**src/rtl/rr_stream_arbiter.sv**
```systemverilog
// -----------------------------------------------------------------------------
// rr_stream_arbiter
//   Four-input round-robin stream arbiter with packet locking. A source that
//   wins a grant keeps the output until it delivers a beat flagged last. The
//   round-robin pointer only advances when a packet completes, so a packet is
//   never interleaved with beats from another source.
//
// Ports
//   clk           rising-edge clock
//   s_rst         synchronous active-high reset
//   start         grant enable for new packets (an open packet always completes)
//   src_vaild     [3:0]          per-source beat valid
//   src_data_in   [4*WIDTH-1:0]  per-source data, source i at [i*WIDTH +: WIDTH]
//   src_last      [3:0]          per-source end-of-packet flag
//   src_ready     [3:0]          per-source ready (combinational, at most one high)
//   dst_ready     downstream ready
//   dst_vaild     registered output valid
//   dst_data_out  [WIDTH-1:0]    registered output data
//   dst_last      registered output end-of-packet flag
//   dst_id        [1:0]          registered source index of the output beat
//   busy          registered, high while a packet is locked
// -----------------------------------------------------------------------------
module rr_stream_arbiter #(
  parameter int WIDTH = 8
) (
  input  logic               clk,
  input  logic               s_rst,
  input  logic               start,
  input  logic [3:0]         src_vaild,
  input  logic [4*WIDTH-1:0] src_data_in,
  input  logic [3:0]         src_last,
  output logic [3:0]         src_ready,
  input  logic               dst_ready,
  output logic               dst_vaild,
  output logic [WIDTH-1:0]   dst_data_out,
  output logic               dst_last,
  output logic [1:0]         dst_id,
  output logic               busy
);

  typedef enum logic [0:0] {
    ST_IDLE = 1'b0,
    ST_LOCK = 1'b1
  } state_t;

  state_t             r_state;
  state_t             w_state_nxt;
  logic [1:0]         r_owner;
  logic [1:0]         w_owner_nxt;
  logic [1:0]         r_ptr;
  logic [1:0]         w_ptr_nxt;
  logic               r_busy;
  logic               r_dst_vaild;
  logic [WIDTH-1:0]   r_dst_data;
  logic               r_dst_last;
  logic [1:0]         r_dst_id;

  logic               w_load;
  logic [2:0]         w_pick;
  logic               w_any;
  logic [1:0]         w_sel;
  logic [3:0]         w_src_ready;
  logic [1:0]         w_acc_idx;
  logic               w_accept;
  logic               w_acc_last;
  logic [WIDTH-1:0]   w_acc_data;

  // Returns {found, index} of the first valid source scanning ptr, ptr+1, ...
  // The loop runs from the lowest priority upward so the highest-priority
  // hit (offset 0) is the final writer.
  function automatic logic [2:0] rr_pick(input logic [1:0] ptr, input logic [3:0] vld);
    logic [1:0] idx;
    logic [2:0] res;
    res = 3'b000;
    for (int k = 3; k >= 0; k--) begin
      idx = ptr + k[1:0];
      if (vld[idx]) begin
        res = {1'b1, idx};
      end else begin
        res = res;
      end
    end
    return res;
  endfunction

  // The output register can take a new beat when empty or being drained.
  assign w_load = dst_ready | ~r_dst_vaild;
  assign w_pick = rr_pick(r_ptr, src_vaild);
  assign w_any  = w_pick[2];
  assign w_sel  = w_pick[1:0];

  // Grant decode: one-hot ready for the selected (IDLE) or locked (LOCK) source.
  always_comb begin
    w_src_ready = 4'b0000;
    w_acc_idx   = r_owner;
    case (r_state)
      ST_IDLE: begin
        w_acc_idx = w_sel;
        if (start && w_load && w_any) begin
          w_src_ready = 4'b0001 << w_sel;
        end else begin
          w_src_ready = 4'b0000;
        end
      end
      ST_LOCK: begin
        w_acc_idx = r_owner;
        if (w_load) begin
          w_src_ready = 4'b0001 << r_owner;
        end else begin
          w_src_ready = 4'b0000;
        end
      end
      default: begin
        w_acc_idx   = 2'd0;
        w_src_ready = 4'b0000;
      end
    endcase
  end

  assign src_ready  = w_src_ready;
  assign w_accept   = |(src_vaild & w_src_ready);
  assign w_acc_last = src_last[w_acc_idx];
  assign w_acc_data = src_data_in[int'(w_acc_idx)*WIDTH +: WIDTH];

  // Next-state logic: lock on a non-last beat, release and advance ptr on a last beat.
  always_comb begin
    w_state_nxt = r_state;
    w_owner_nxt = r_owner;
    w_ptr_nxt   = r_ptr;
    case (r_state)
      ST_IDLE: begin
        if (w_accept) begin
          if (w_acc_last) begin
            w_ptr_nxt = w_sel + 2'd1;
          end else begin
            w_state_nxt = ST_LOCK;
            w_owner_nxt = w_sel;
          end
        end else begin
          w_state_nxt = ST_IDLE;
        end
      end
      ST_LOCK: begin
        if (w_accept && w_acc_last) begin
          w_state_nxt = ST_IDLE;
          w_ptr_nxt   = r_owner + 2'd1;
        end else begin
          w_state_nxt = ST_LOCK;
        end
      end
      default: begin
        w_state_nxt = ST_IDLE;
      end
    endcase
  end

  // State, owner, pointer and busy flag registers.
  always_ff @(posedge clk) begin
    if (s_rst) begin
      r_state <= ST_IDLE;
      r_owner <= 2'd0;
      r_ptr   <= 2'd0;
      r_busy  <= 1'b0;
    end else begin
      r_state <= w_state_nxt;
      r_owner <= w_owner_nxt;
      r_ptr   <= w_ptr_nxt;
      r_busy  <= (w_state_nxt == ST_LOCK);
    end
  end

  // Output register: advances only when it can load; payload holds when no beat is taken.
  always_ff @(posedge clk) begin
    if (s_rst) begin
      r_dst_vaild <= 1'b0;
      r_dst_data  <= '0;
      r_dst_last  <= 1'b0;
      r_dst_id    <= 2'd0;
    end else if (w_load) begin
      r_dst_vaild <= w_accept;
      if (w_accept) begin
        r_dst_data <= w_acc_data;
        r_dst_last <= w_acc_last;
        r_dst_id   <= w_acc_idx;
      end
    end
  end

  assign dst_vaild    = r_dst_vaild;
  assign dst_data_out = r_dst_data;
  assign dst_last     = r_dst_last;
  assign dst_id       = r_dst_id;
  assign busy         = r_busy;

endmodule

```
**config.mk**
```make
export PLATFORM = ihp-sg13g2
export DESIGN_NAME = rr_stream_arbiter
export DESIGN_NICKNAME = d
export VERILOG_FILES = /design/src/rtl/rr_stream_arbiter.sv
export SDC_FILE = /design/constraint.sdc
export NUM_CORES = 1
export LEC_CHECK = 0
export BUFFER_PORTS_ARGS = -buffer_cell sg13g2_buf_2
export CAP_MARGIN = 0
export CELL_PAD_IN_SITES_DETAIL_PLACEMENT = 0
export CELL_PAD_IN_SITES_GLOBAL_PLACEMENT = 1
export CORE_ASPECT_RATIO = 1.1
export CORE_UTILIZATION = 38
export CTS_CLUSTER_SIZE = 8
export DETAILED_ROUTE_END_ITERATION = 10
export HOLD_SLACK_MARGIN = 0.06
export PLACE_DENSITY = 0.87
export RECOVER_POWER = 25
export REMOVE_ABC_BUFFERS = 1
export SLEW_MARGIN = 20
export SYNTH_ARGS = -nofsm -noshare
export SYNTH_HDL_FRONTEND = slang
export SYNTH_SLANG_ARGS = --single-unit
```
**constraint.sdc**
```tcl
create_clock -name clk -period 1.3 [get_ports clk]
set_input_delay 0.065 -clock clk [delete_from_list [all_inputs] [get_ports clk]]
set_output_delay 0.065 -clock clk [all_outputs]
set_load 0.02 [all_outputs]
```
# After elaboration in Yosys (flattened, before gate mapping)
# Index checks and enable logic that the tools add are counted.
totals:
  regBits: 17
  inputBits: 44
  wordCells: 61
op_classes:
  addsub: 5
  magnitude_cmp: 5
  n_eq_ne: 3
  shift: 3
  mux: 26
  n_bitwise: 5
  n_reduce_logical: 7
ops:
  columns: ["cell", "count"]
  rows:
  - ["32-bit by 6-bit variable part select with 8-bit output", 1]
  - ["2-bit by 3-bit < comparator with 1-bit output (second input constant)", 5]
  - ["3-bit 2-to-1 mux", 4]
  - ["1-bit binary-select mux with 2-bit select", 5]
  - ["1-bit 2-to-1 mux", 8]
  - ["4-bit 2-to-1 mux", 2]
  - ["2-bit case mux with 2 select lines", 2]
  - ["4-bit case mux with 2 select lines", 1]
  - ["1-bit by 2-bit << shifter with 4-bit output (first input constant)", 2]
  - ["2-bit by 1-bit adder with 2-bit output (second input constant)", 3]
  - ["2-bit 2-to-1 mux", 3]
  - ["3-bit AND reduction", 2]
  - ["2-bit adder (second input constant)", 2]
  - ["4-bit bitwise AND", 1]
  - ["2-bit != test (second input constant)", 2]
  - ["4-bit OR reduction", 1]
  - ["1-bit logical AND", 3]
  - ["1-bit inverter", 3]
  - ["2-bit by 1-bit != test with 1-bit output (second input constant)", 1]
  - ["1-bit case mux with 2 select lines", 1]
  - ["2-bit AND reduction", 1]
  - ["1-bit bitwise OR", 1]

# Logic depth before layout (Yosys ltp)
# Gate-level depths: netlist of the first run.
depth:
  word_depth: 15
  mapped_depth: 9
  mapped_depth_nobuf: 6

# Worst setup path after synthesis of the first run
# OpenSTA, ideal clock, no wires.
synth_timing:
  kind: "register to register"
  start: "register busy (netlist name)"
  end: "register r_dst_id[1], in the netlist dst_id[1]"
  setup_ps: 144
  arrival_time_ps: 1120
  path_slack_ps: 36
  path_stages_with_launch: 7
  path_buffers: 1
  period_less_slack_ps: 1264
  path_cell_list: "dfrbpq_1 buf_8 inv_1 nand4_1 or3_2 o21ai_1 a221oi_1"
synth_lines:
  columns: ["item", "line_no", "rtl"]
  rows:
  - ["end signal, assigned", "184", "r_dst_id <= w_acc_idx;"]
  - ["end, declared", "56", "logic [1:0] r_dst_id;"]

# Final worst setup path of the first run
layout_timing:
  start: "register r_ptr[0]"
  end: "register r_owner[0]"
layout_between:
  elab_chain_len: 13
  elab_cells_between_ends: 26
  classes_between: "add/sub (3); shift (1); mux (17); bitwise (2); reduce/logical (3)"
layout_rtl:
  columns: ["item", "line_no", "rtl"]
  rows:
  - ["start, declared", "50", "logic [1:0] r_ptr;"]
  - ["start signal, assigned", "167", "r_ptr <= w_ptr_nxt;"]
  - ["2-bit adder", "76", "idx = ptr + k[1:0];"]
  - ["1-bit binary-select mux with 2-bit select", "77", "if (vld[idx]) begin"]
  - ["1-bit 2-to-1 mux (not written as such)", "77", null]
  - ["3-bit 2-to-1 mux (3 in a row)", "77", null]
  - ["3-bit 2-to-1 mux *", "77", null]
  - ["1-bit by 2-bit << shifter with 4-bit output or 1-bit logical AND (tied branches)", "100, 99", null]
  - ["4-bit 2-to-1 mux", "99", "if (start && w_load && w_any) begin"]
  - ["4-bit case mux with 2 select lines", "96", "case (r_state)"]
  - ["4-bit bitwise AND", "121", "assign w_accept = |(src_vaild & w_src_ready);"]
  - ["4-bit OR reduction", "121", null]
  - ["3-bit AND reduction (no source line)", null, null]
  - ["end signal, assigned", "166", "r_owner <= w_owner_nxt;"]
  - ["end, declared", "48", "logic [1:0] r_owner;"]
# Every way passes the cells marked *; elsewhere a longest branch is shown, timed or not. The select of a mux whose other input is x is not followed.
# A chain may end at the register's enable or synchronous reset.

==> flow_summary.rst, run 1 <==
.. list-table::
   :header-rows: 1

   * - Metric
     - Value
   * - Growth of design area from synthesis to finish
     - 51.7%
   * - Root cell of the clock tree
     - buf_4
   * - Sum of negative setup slack
     - -40.3 ps
   * - Worst supply voltage drop on vdd
     - 0.00305 V
   * - Cells taking the most area after synthesis
     - dfrbpq_1 36%, mux4_1 13%, a221oi_1 5.0%, and2_1 4.7%, a21o_1 4.4%
   * - Num rows
     - 21
   * - Post-synthesis instance area
     - 2310 sq um
   * - Most common library cell in the layout ignoring fill and taps
     - buf_2
   * - Final period utilization
     - 1.03
   * - Clock latency on the worst-skew pair
     - 190 ps
   * - Violated checks
     - negative setup slack
   * - Via count of the first global-routing pass
     - 1464
   * - Total routing resource utilization after global routing
     - 0.0660
   * - Final Non-Filler Cells
     - 268
   * - Worst hold path stage count
     - 2
   * - Portion of the post-synthesis area used by sequential elements
     - 0.361
   * - Fraction of the core area covered by cells at the end of the flow
     - 0.596
   * - Worst Skew
     - 4.08 ps
   * - Min-delay worst type
     - input pin to flop
   * - CTS tree
     - done
   * - Metal4 wire len
     - 175 um
   * - Mean Syn Cell Area
     - 16.8 sq um
   * - Synthesis Warnings
     - 1
   * - Crit-path max FO
     - 4
   * - Die width
     - 109 um
   * - Achievable clock frequency
     - 0.749 GHz
   * - Routed via count divided by cell count
     - 5.44
   * - Total wire length
     - 6200 um
   * - Leakage component of the power
     - 167 nW
   * - Num CTS Buffers
     - 5
   * - Data arrival time of the critical path
     - 1410 ps
   * - DRC marker count from the first detailed-route iteration
     - 71
   * - Category of the worst setup path launch point
     - flop
   * - Maximum number of pins on one net before global-route repair
     - 9
   * - Post-Synthesis Cells
     - 137
   * - Most used cells in the layout excluding fill and tap cells
     - 64 x buf_2, 40 x buf_1, 17 x tiehi
   * - Fraction of synthesized cell area taken by the top area cell type
     - 0.361
   * - Worst-Margin Slew
     - 265 ps
   * - Count of TritonRoute iterations in the first routing pass
     - 4
   * - Number of placed instances with taps included
     - 240
   * - # Max-Cap Violations
     - 0
   * - RSZ-0062 raised after global routing
     - yes
   * - Setup-violating endpoint count in the final report
     - 2
   * - Worst Min Path Start
     - src_vaild[1]
   * - Post-synthesis cell type count
     - 32
   * - Sum of buffers and inverters on the critical path
     - 4
   * - Setup slack of the critical path after layout
     - -36.0 ps
   * - Post-detailed-route wirelength per cell
     - 23.1 um
   * - Slowest Stage Delay on Critical Path
     - 200 ps
   * - Global-route wire length before repair
     - 9450 um
   * - Crit Reg-Reg Endpoint
     - r_owner[0]$_SDFFE_PP0P_
   * - Routed Antenna Nets
     - 0
   * - TAP cells
     - 0
   * - Cell-by-cell listing of the critical path
     - inv_2 -> buf_2 -> a221oi_1 -> buf_1 -> o21ai_1 -> buf_1 -> a221oi_1 -> or3_1 -> a21oi_1
   * - Total of fill cells in the finished design
     - 342
   * - Kind of end point of the critical path
     - flop
   * - Maximum clock path buffer count
     - 2
   * - Register-to-register setup slack
     - -40 ps
   * - Gate family responsible for the most delay along the worst path
     - compound AO/OA/AOI/OAI gates
   * - Detailed-routing wirelength on Metal2
     - 3110 um
   * - Length in cells of the worst reg-to-reg path
     - 9
   * - Minimum period implied by the final worst setup slack
     - 1340 ps
   * - Detail Route Metal3 WL
     - 2910 um
   * - CTS HTree Levels
     - 2
   * - Flip-flop and latch count after synthesis
     - 17
   * - I/O pin total
     - 61
   * - Type of the setup path with the least slack
     - flop to flop
   * - Total count of max-transition violations in the final report
     - 0
   * - Total inserted antenna cells
     - 0
   * - Worst EP required
     - 1370 ps
   * - Total core area
     - 5870 sq um
   * - Max transition margin
     - 0.894
   * - Status
     - finished, violations left
   * - Initial core utilization
     - 0.393
   * - Sink count of the clock tree
     - 17
   * - Start of the worst register-to-register path
     - r_ptr[0]$_SDFFE_PP0P_
   * - Number of antenna violations at the first check in global routing
     - 0
   * - Power density cells
     - 591 nW/um^2
   * - Uppermost routed layer
     - Metal4
   * - Post-detailed-placement half-perimeter wirelength
     - 5030 um
   * - Die span in y
     - 117 um
   * - Worst Hold Endpoint
     - dst_id[1]$_SDFFE_PP0P_
   * - Post-layout nets
     - 311
   * - Share of final-layout standard cells stronger than drive strength 1
     - 0.336
   * - Count of input and output buffers
     - 60
   * - GRT Residual Overflow
     - 0
   * - Area of the die
     - 12800 sq um
   * - Number of max-fanout violations in the final report
     - 0
   * - Final weighted congestion in routability-driven placement
     - 0.579
   * - Worst-path clk slew
     - 40 ps
   * - DRC violations left
     - 0
   * - Cell taking the most area after synthesis
     - dfrbpq_1
   * - Via Count
     - 1457
   * - Worst-path cell with the longest stage delay
     - dfrbpq_2
   * - Worst hold-check slack
     - 84.9 ps
   * - Hold violation total from the final report
     - 0
==> layout make-up <==
cell class	instances	area [sq um]	share of cell area
Timing Repair Buffer	112	1040	0.298
Sequential cell	17	840	0.240
Clock inverter	3	16.3	0.00467
Tie cell	17	123	0.0353
Clock buffer	5	72.6	0.0207
Multi-Input combinational cell	105	1350	0.386
Inverter	9	52.6	0.0150
==> cells in the mapped netlist <==
master    number
nand4_1        4
or3_1          2
a22oi_1        2
nor2_1         7
nand2b_1       4
nor2_2         1
or4_1          1
nand2_1        4
mux2_1         3
nor3_1         1
a221oi_1       8
a21oi_1        8
buf_2          2
and2_1        12
inv_1          9
nor2b_1        4
mux2_2         2
buf_1          1
nand2b_2       1
mux4_1         8
a21o_1         8
or3_2          1
or2_2          1
tiehi          1
o21ai_1        9
or2_1          2
and3_1         3
dfrbpq_1      17
nand3_1        7
buf_8          2
and4_2         1
nor4_1         1
==> worst max path at each step <==
stage	start	endpoint	slack (ps)	depth (start not counted)
2_1_floorplan	busy$_SDFF_PP0_	r_ptr[1]$_SDFFE_PP0P_	-850	5
3_5_place_dp	r_ptr[0]$_SDFFE_PP0P_	dst_data_out[5]$_SDFFE_PP0P_	-10	8
4_1_cts	r_ptr[0]$_SDFFE_PP0P_	src_ready[1]	-3	8
6_report	r_ptr[0]$_SDFFE_PP0P_	r_owner[0]$_SDFFE_PP0P_	-40	9
5_1_grt	r_ptr[0]$_SDFFE_PP0P_	r_owner[0]$_SDFFE_PP0P_	-130	9
3_3_place_gp	r_ptr[0]$_SDFFE_PP0P_	dst_data_out[2]$_SDFFE_PP0P_	20	7
==> per-stage QoR <==
stage	cell area (sq um)	power (mW)	worst slack, ps
CTS	3390	2.01	-2.81
global placement	3180	1.68	21.9
global route	3500	2.18	-130
finish	3500	2.07	-36.0
floorplan	2350	1.38	-848
detailed placement	3180	1.69	-12.0
==> per-layer routing <==
metal | global-route usage | vias up
Metal5 | 0 | -
Metal1 | - | 780
Metal2 | 0.162 | 650
Metal4 | 0 | 0
Metal3 | 0.109 | 27
==> power by group <==
part           internal (mW)  switching, mW
combinational          0.516          0.393
clock                  0.148          0.133
sequential             0.840         0.0377
==> registers in the layout (all words and copies together), names as in the netlist <==
register and cells:
dst_id 2, dst_last 1, busy 1, r_owner 2, dst_vaild 1, dst_data_out 8, r_ptr 2
==> cells by family after synthesis <==
family | Yosys count | share of synthesized area
and+or+nand+nor | 57 | 0.239
DFF | 17 | 0.361
muxes | 13 | 0.173
AOI/OAI and AO/OA | 35 | 0.171
other | 1 | 0.00315
buffers and inverters | 14 | 0.0527
==> what timing repair did <==
item	in CTS	in global routing
hold buffers	1	0
pin swaps	4	11
gates resized for setup	7	10
hold endpoints to repair	2	0
setup buffers	11	8
endpoints found under the setup margin	12	19
Note: power is estimated with default switching activity, not from simulation.
==> run 2, diff against run 1 <==
==> constraint.sdc (replaced) <==
create_clock -name clk -period 1.3 [get_ports clk]
set_input_delay 0.13 -clock clk [delete_from_list [all_inputs] [get_ports clk]]
set_output_delay 0.13 -clock clk [all_outputs]
set_load 0.02 [all_outputs]
==> flow_summary.rst, run 2 (same netlist as run 1, synthesis figures left out) <==
.. list-table::
   :header-rows: 1

   * - Metric
     - Value
   * - Worst supply voltage drop on vdd
     - 0.00743 V
   * - CTS tree
     - done
   * - DRC violations left
     - 0
   * - Data arrival time of the critical path
     - 1260 ps
   * - Slowest Stage Delay on Critical Path
     - 220 ps
   * - Kind of end point of the critical path
     - output port
   * - Launching instance or port of the critical path
     - r_ptr[0]$_SDFFE_PP0P_
   * - GRT Residual Overflow
     - 0
   * - Post-layout nets
     - 315
   * - I/O pin total
     - 61
   * - Fraction of the core area covered by cells at the end of the flow
     - 0.598
   * - Area of the die
     - 12800 sq um
   * - Leakage component of the power
     - 164 nW
   * - Share of final-layout standard cells stronger than drive strength 1
     - 0.320
   * - Sink count of the clock tree
     - 17
   * - Total core area
     - 5870 sq um
   * - Most used cells in the layout excluding fill and tap cells
     - 61 x buf_2, 49 x buf_1, 17 x tiehi
   * - Final Non-Filler Cells
     - 272
   * - Via Count
     - 1486
   * - Die span in y
     - 117 um
   * - Violated checks
     - negative setup slack
   * - Cell-by-cell listing of the critical path
     - inv_4 -> buf_1 -> a221oi_1 -> buf_1 -> o21ai_1 -> nand2b_1 -> o21ai_1 -> buf_2
   * - Maximum number of pins on one net before global-route repair
     - 9
   * - Num rows
     - 21
   * - Sum of negative setup slack
     - -308 ps
   * - Number of antenna violations at the first check in global routing
     - 0
   * - Worst-path cell with the longest stage delay
     - dfrbpq_2
   * - Setup slack of the critical path after layout
     - -88.2 ps
   * - Post-detailed-placement half-perimeter wirelength
     - 5160 um
   * - Count of TritonRoute iterations in the first routing pass
     - 4
   * - Start of the worst register-to-register path
     - r_ptr[0]$_SDFFE_PP0P_
   * - Worst-path clk slew
     - 40 ps
   * - Max FFs per register
     - 8
   * - Final weighted congestion in routability-driven placement
     - 0.586
   * - DRC marker count from the first detailed-route iteration
     - 76
   * - Power density cells
     - 586 nW/um^2
   * - Minimum period implied by the final worst setup slack
     - 1390 ps
   * - Hold violation total from the final report
     - 0
   * - Total inserted antenna cells
     - 0
   * - Worst Min Path Start
     - s_rst
   * - Post-detailed-route wirelength per cell
     - 23.1 um
   * - Post-placement worst setup slack
     - -19.2 ps
   * - Final period utilization
     - 1.07
   * - Type of the setup path with the least slack
     - flop to output port
   * - Total wire length
     - 6290 um
   * - Number of placed instances with taps included
     - 248
   * - Worst-Margin Slew
     - 204 ps
   * - Achievable clock frequency
     - 0.720 GHz
   * - Total count of max-transition violations in the final report
     - 0
   * - Total routing resource utilization after global routing
     - 0.0681
   * - Count of input and output buffers
     - 60
   * - Global-route wire length before repair
     - 9760 um
   * - Growth of design area from synthesis to finish
     - 52.1%
   * - Routed via count divided by cell count
     - 5.46
   * - Sum of buffers and inverters on the critical path
     - 4
   * - Min-delay worst type
     - input pin to flop
   * - Initial core utilization
     - 0.393
   * - Maximum clock path buffer count
     - 2
   * - Final design area excluding fillers
     - 3510 sq um
   * - Worst hold-check slack
     - 87.9 ps
   * - # Max-Cap Violations
     - 0
   * - Most common library cell in the layout ignoring fill and taps
     - buf_2
   * - Worst EP required
     - 1170 ps
   * - RSZ-0062 raised after global routing
     - yes
   * - Routed Antenna Nets
     - 0
   * - Crit-path max FO
     - 3
   * - Number of max-fanout violations in the final report
     - 0
   * - Worst Skew
     - 3.62 ps
   * - Status
     - finished, violations left
   * - Max transition margin
     - 0.919
   * - Die width
     - 109 um
   * - CTS HTree Levels
     - 2
   * - Cell area after placement
     - 3260 sq um
   * - Category of the worst setup path launch point
     - flop
   * - Gate family responsible for the most delay along the worst path
     - buffers and inverters
   * - Setup-violating endpoint count in the final report
     - 14
   * - Root cell of the clock tree
     - buf_4
   * - Clock latency on the worst-skew pair
     - 190 ps
   * - TAP cells
     - 0
   * - Via count of the first global-routing pass
     - 1533
   * - Power, Total
     - 2.06 mW
   * - Num CTS Buffers
     - 5
## run 2: where the power goes
| group | internal (mW) | switching (mW) | total (mW) |
|---|---|---|---|
| sequential | 0.840 | 0.0412 | 0.881 |
| combinational | 0.496 | 0.400 | 0.896 |
| clock | 0.148 | 0.131 | 0.280 |
## run 2: layer usage
layer | wire (um) | vias up | GRT usage
Metal2 | 3200 | 650 | 0.177
Metal5 | 0 | - | 0
Metal1 | - | 790 | -
Metal3 | 2850 | 46 | 0.105
Metal4 | 242 | 0 | 0
## run 2: final cells by class
cell class / instances / area [sq um]
fillers: 347 / 2360
clock inverters: 3 / 16.3
clock buffers: 5 / 72.6
multi-input cells: 105 / 1360
tie cells: 17 / 123
inverters: 9 / 56.2
flip-flops and latches: 17 / 838
repair buffers: 116 / 1040
## run 2: path summary, 6_finish.rpt
| kind | to | slack, ps | cells past startpoint |
|---|---|---|---|
| setup / recovery | src_ready[1] | -90 | 8 |
| hold / removal | dst_last$_SDFFE_PP0P_ | 90 | 2 |
| setup reg to reg | busy$_SDFF_PP0_ | -20 | 9 |
| hold reg to reg | dst_last$_SDFFE_PP0P_ | 310 | 2 |
## run 2: repair_timing
item,4_1_cts,5_1_grt
resized for setup,5,8
endpoints found under the setup margin,14,19
gates cloned,0,0
pin swaps,9,22
setup buffers,10,9
hold buffers,0,0
==> run 3, diff against run 2 <==
--- a/config.mk
+++ b/config.mk
@@ -14,8 +14,8 @@
 export CTS_CLUSTER_SIZE = 8
 export DETAILED_ROUTE_END_ITERATION = 10
 export HOLD_SLACK_MARGIN = 0.06
-export PLACE_DENSITY = 0.87
-export RECOVER_POWER = 25
+export PLACE_DENSITY_LB_ADDON = 0.1
+export RECOVER_POWER = 50
 export REMOVE_ABC_BUFFERS = 1
 export SLEW_MARGIN = 20
 export SYNTH_ARGS = -nofsm -noshare
==> flow_summary.rst, run 3 (same netlist as run 1, synthesis figures left out) <==
.. list-table::
   :header-rows: 1

   * - Metric
     - Value
   * - Maximum number of pins on one net before global-route repair
     - 9
   * - Sum of negative setup slack
     - -1390 ps
   * - TAP cells
     - 0
   * - Total wire length
     - 6350 um
   * - Maximum clock path buffer count
     - 2
   * - Hold violation total from the final report
     - 0
   * - Growth of design area from synthesis to finish
     - 49.1%
   * - Setup-violating endpoint count in the final report
     - 19
   * - Data arrival time of the critical path
     - 1310 ps
   * - Final period utilization
     - 1.11
   * - Detailed-routing wirelength on Metal2
     - 3560 um
   * - Total routing resource utilization after global routing
     - 0.0700
   * - Minimum period implied by the final worst setup slack
     - 1440 ps
   * - Setup slack of the critical path after layout
     - -141 ps
   * - I/O pin total
     - 61
   * - Final Non-Filler Cells
     - 272
   * - Worst hold-check slack
     - 121 ps
   * - Max FFs per register
     - 8
   * - DRC violations left
     - 0
   * - GRT Residual Overflow
     - 0
   * - Number of antenna violations at the first check in global routing
     - 0
   * - Count of input and output buffers
     - 60
   * - Initial core utilization
     - 0.393
   * - Max transition margin
     - 0.905
   * - Post-placement worst setup slack
     - -86.6 ps
   * - Metal4 wire len
     - 391 um
   * - Worst Min Path Start
     - s_rst
   * - Worst-Margin Slew
     - 239 ps
   * - RSZ-0062 raised after global routing
     - yes
   * - Crit Reg-Reg Endpoint
     - r_owner[0]$_SDFFE_PP0P_
   * - Crit-path max FO
     - 4
   * - Total core area
     - 5870 sq um
   * - Violated checks
     - negative setup slack
   * - Type of the setup path with the least slack
     - flop to output port
   * - Via Count
     - 1516
   * - Area of the die
     - 12800 sq um
   * - Worst supply voltage drop on vdd
     - 0.00501 V
   * - Num rows
     - 21
   * - Number of buffers inserted for hold repair after clock tree synthesis
     - 0
   * - Clock latency on the worst-skew pair
     - 190 ps
   * - Routed via count divided by cell count
     - 5.57
   * - Count of TritonRoute iterations in the first routing pass
     - 4
   * - DRC marker count from the first detailed-route iteration
     - 119
   * - Launching instance or port of the critical path
     - r_ptr[0]$_SDFFE_PP0P_
   * - Die width
     - 109 um
   * - Achievable clock frequency
     - 0.694 GHz
   * - Number of max-fanout violations in the final report
     - 0
   * - Global-route wire length before repair
     - 9840 um
   * - Min-delay worst type
     - input pin to flop
   * - Worst Skew
     - 5.78 ps
   * - Worst EP required
     - 1170 ps
   * - Power, Total
     - 2.02 mW
   * - CTS HTree Levels
     - 2
   * - Total inserted antenna cells
     - 0
   * - CTS tree
     - done
   * - Detail Route Metal3 WL
     - 2400 um
   * - Kind of end point of the critical path
     - output port
   * - Start of the worst register-to-register path
     - r_ptr[0]$_SDFFE_PP0P_
   * - Length in cells of the worst reg-to-reg path
     - 10
   * - Post-detailed-placement half-perimeter wirelength
     - 5180 um
   * - Root cell of the clock tree
     - buf_4
   * - Most used cells in the layout excluding fill and tap cells
     - 60 x buf_2, 53 x buf_1, 17 x tiehi
   * - Status
     - finished, violations left
   * - Number of placed instances with taps included
     - 242
   * - Post-detailed-route wirelength per cell
     - 23.4 um
   * - Die span in y
     - 117 um
   * - Routed Antenna Nets
     - 0
   * - Num CTS Buffers
     - 5
   * - Category of the worst setup path launch point
     - flop
   * - Via count of the first global-routing pass
     - 1506
   * - Post-layout nets
     - 315
   * - Sink count of the clock tree
     - 17
   * - Worst-path clk slew
     - 40 ps
   * - # Max-Cap Violations
     - 0
   * - Final weighted congestion in routability-driven placement
     - 0.556
   * - Leakage component of the power
     - 171 nW
   * - Power density cells
     - 589 nW/um^2
   * - Most common library cell in the layout ignoring fill and taps
     - buf_2
   * - Register-to-register setup slack
     - -140 ps
   * - Total count of max-transition violations in the final report
     - 0
   * - Crit path capture
     - src_ready[1]
   * - Share of final-layout standard cells stronger than drive strength 1
     - 0.294
-- run 3: changes by cell type in the layout (fill, tap and decap cells not counted), moves of 2 or more --
cell,before,now
a21oi_1,6,8
buf_1,49,53
buf_8,5,2
a21oi_2,2,0
-- run 3: power by group --
| part | total (mW) | switching (mW) | internal, mW |
|---|---|---|---|
| sequential | 0.878 | 0.0402 | 0.838 |
| clock | 0.283 | 0.135 | 0.148 |
| combinational | 0.863 | 0.390 | 0.473 |
| total | 2.02 | 0.565 | 1.46 |
-- run 3: layer usage --
layer | vias to the layer above | GRT usage | share of wire
Metal2 | 656 | 0.195 | 0.56
Metal5 | - | 0 | 0
Metal4 | 0 | 0.00492 | 0.062
Metal3 | 70 | 0.0947 | 0.38
Metal1 | 790 | - | -
-- run 3: worst min path at each step --
| stage | slack [ps] | endpoint | cells past startpoint |
|---|---|---|---|
| CTS | 110 | r_owner[0]$_SDFFE_PP0P_ | 2 |
| finish | 120 | r_owner[0]$_SDFFE_PP0P_ | 2 |
| floorplan | 180 | dst_last$_SDFFE_PP0P_ | 1 |
| detailed placement | 310 | dst_last$_SDFFE_PP0P_ | 2 |
| global route | 110 | r_owner[0]$_SDFFE_PP0P_ | 2 |
| global placement | 290 | dst_last$_SDFFE_PP0P_ | 2 |
-- run 3: cell type report --
type	count	area, sq um
Multi-Input combinational cell	105	1350
Tie cell	17	123
Sequential cell	17	836
Inverter	9	52.6
Clock inverter	3	16.3
Clock buffer	5	72.6
Timing Repair Buffer	116	991
Fill cell	333	2430
-- run 3: critical path, cell delays in order (launching register included) --
cell and delay (ps):
dfrbpq_2 210, inv_2 40, buf_2 80, a221oi_1 190, buf_2 130, o21ai_1 120, nand2b_1 110, o21ai_1 80
buf_2 150
-- run 3: what timing repair did --
action,CTS,global route
resized for setup,6,5
endpoints found under the setup margin,19,19
pin swaps,12,14
setup buffers,19,6
-- run 3: per-stage QoR --
step                      area, sq um   util
after floorplan                  2350      -
after detailed placement         3180  0.543
after CTS                        3420  0.583
final                            3440  0.586
after global routing             3440  0.586
after global placement           3180  0.543
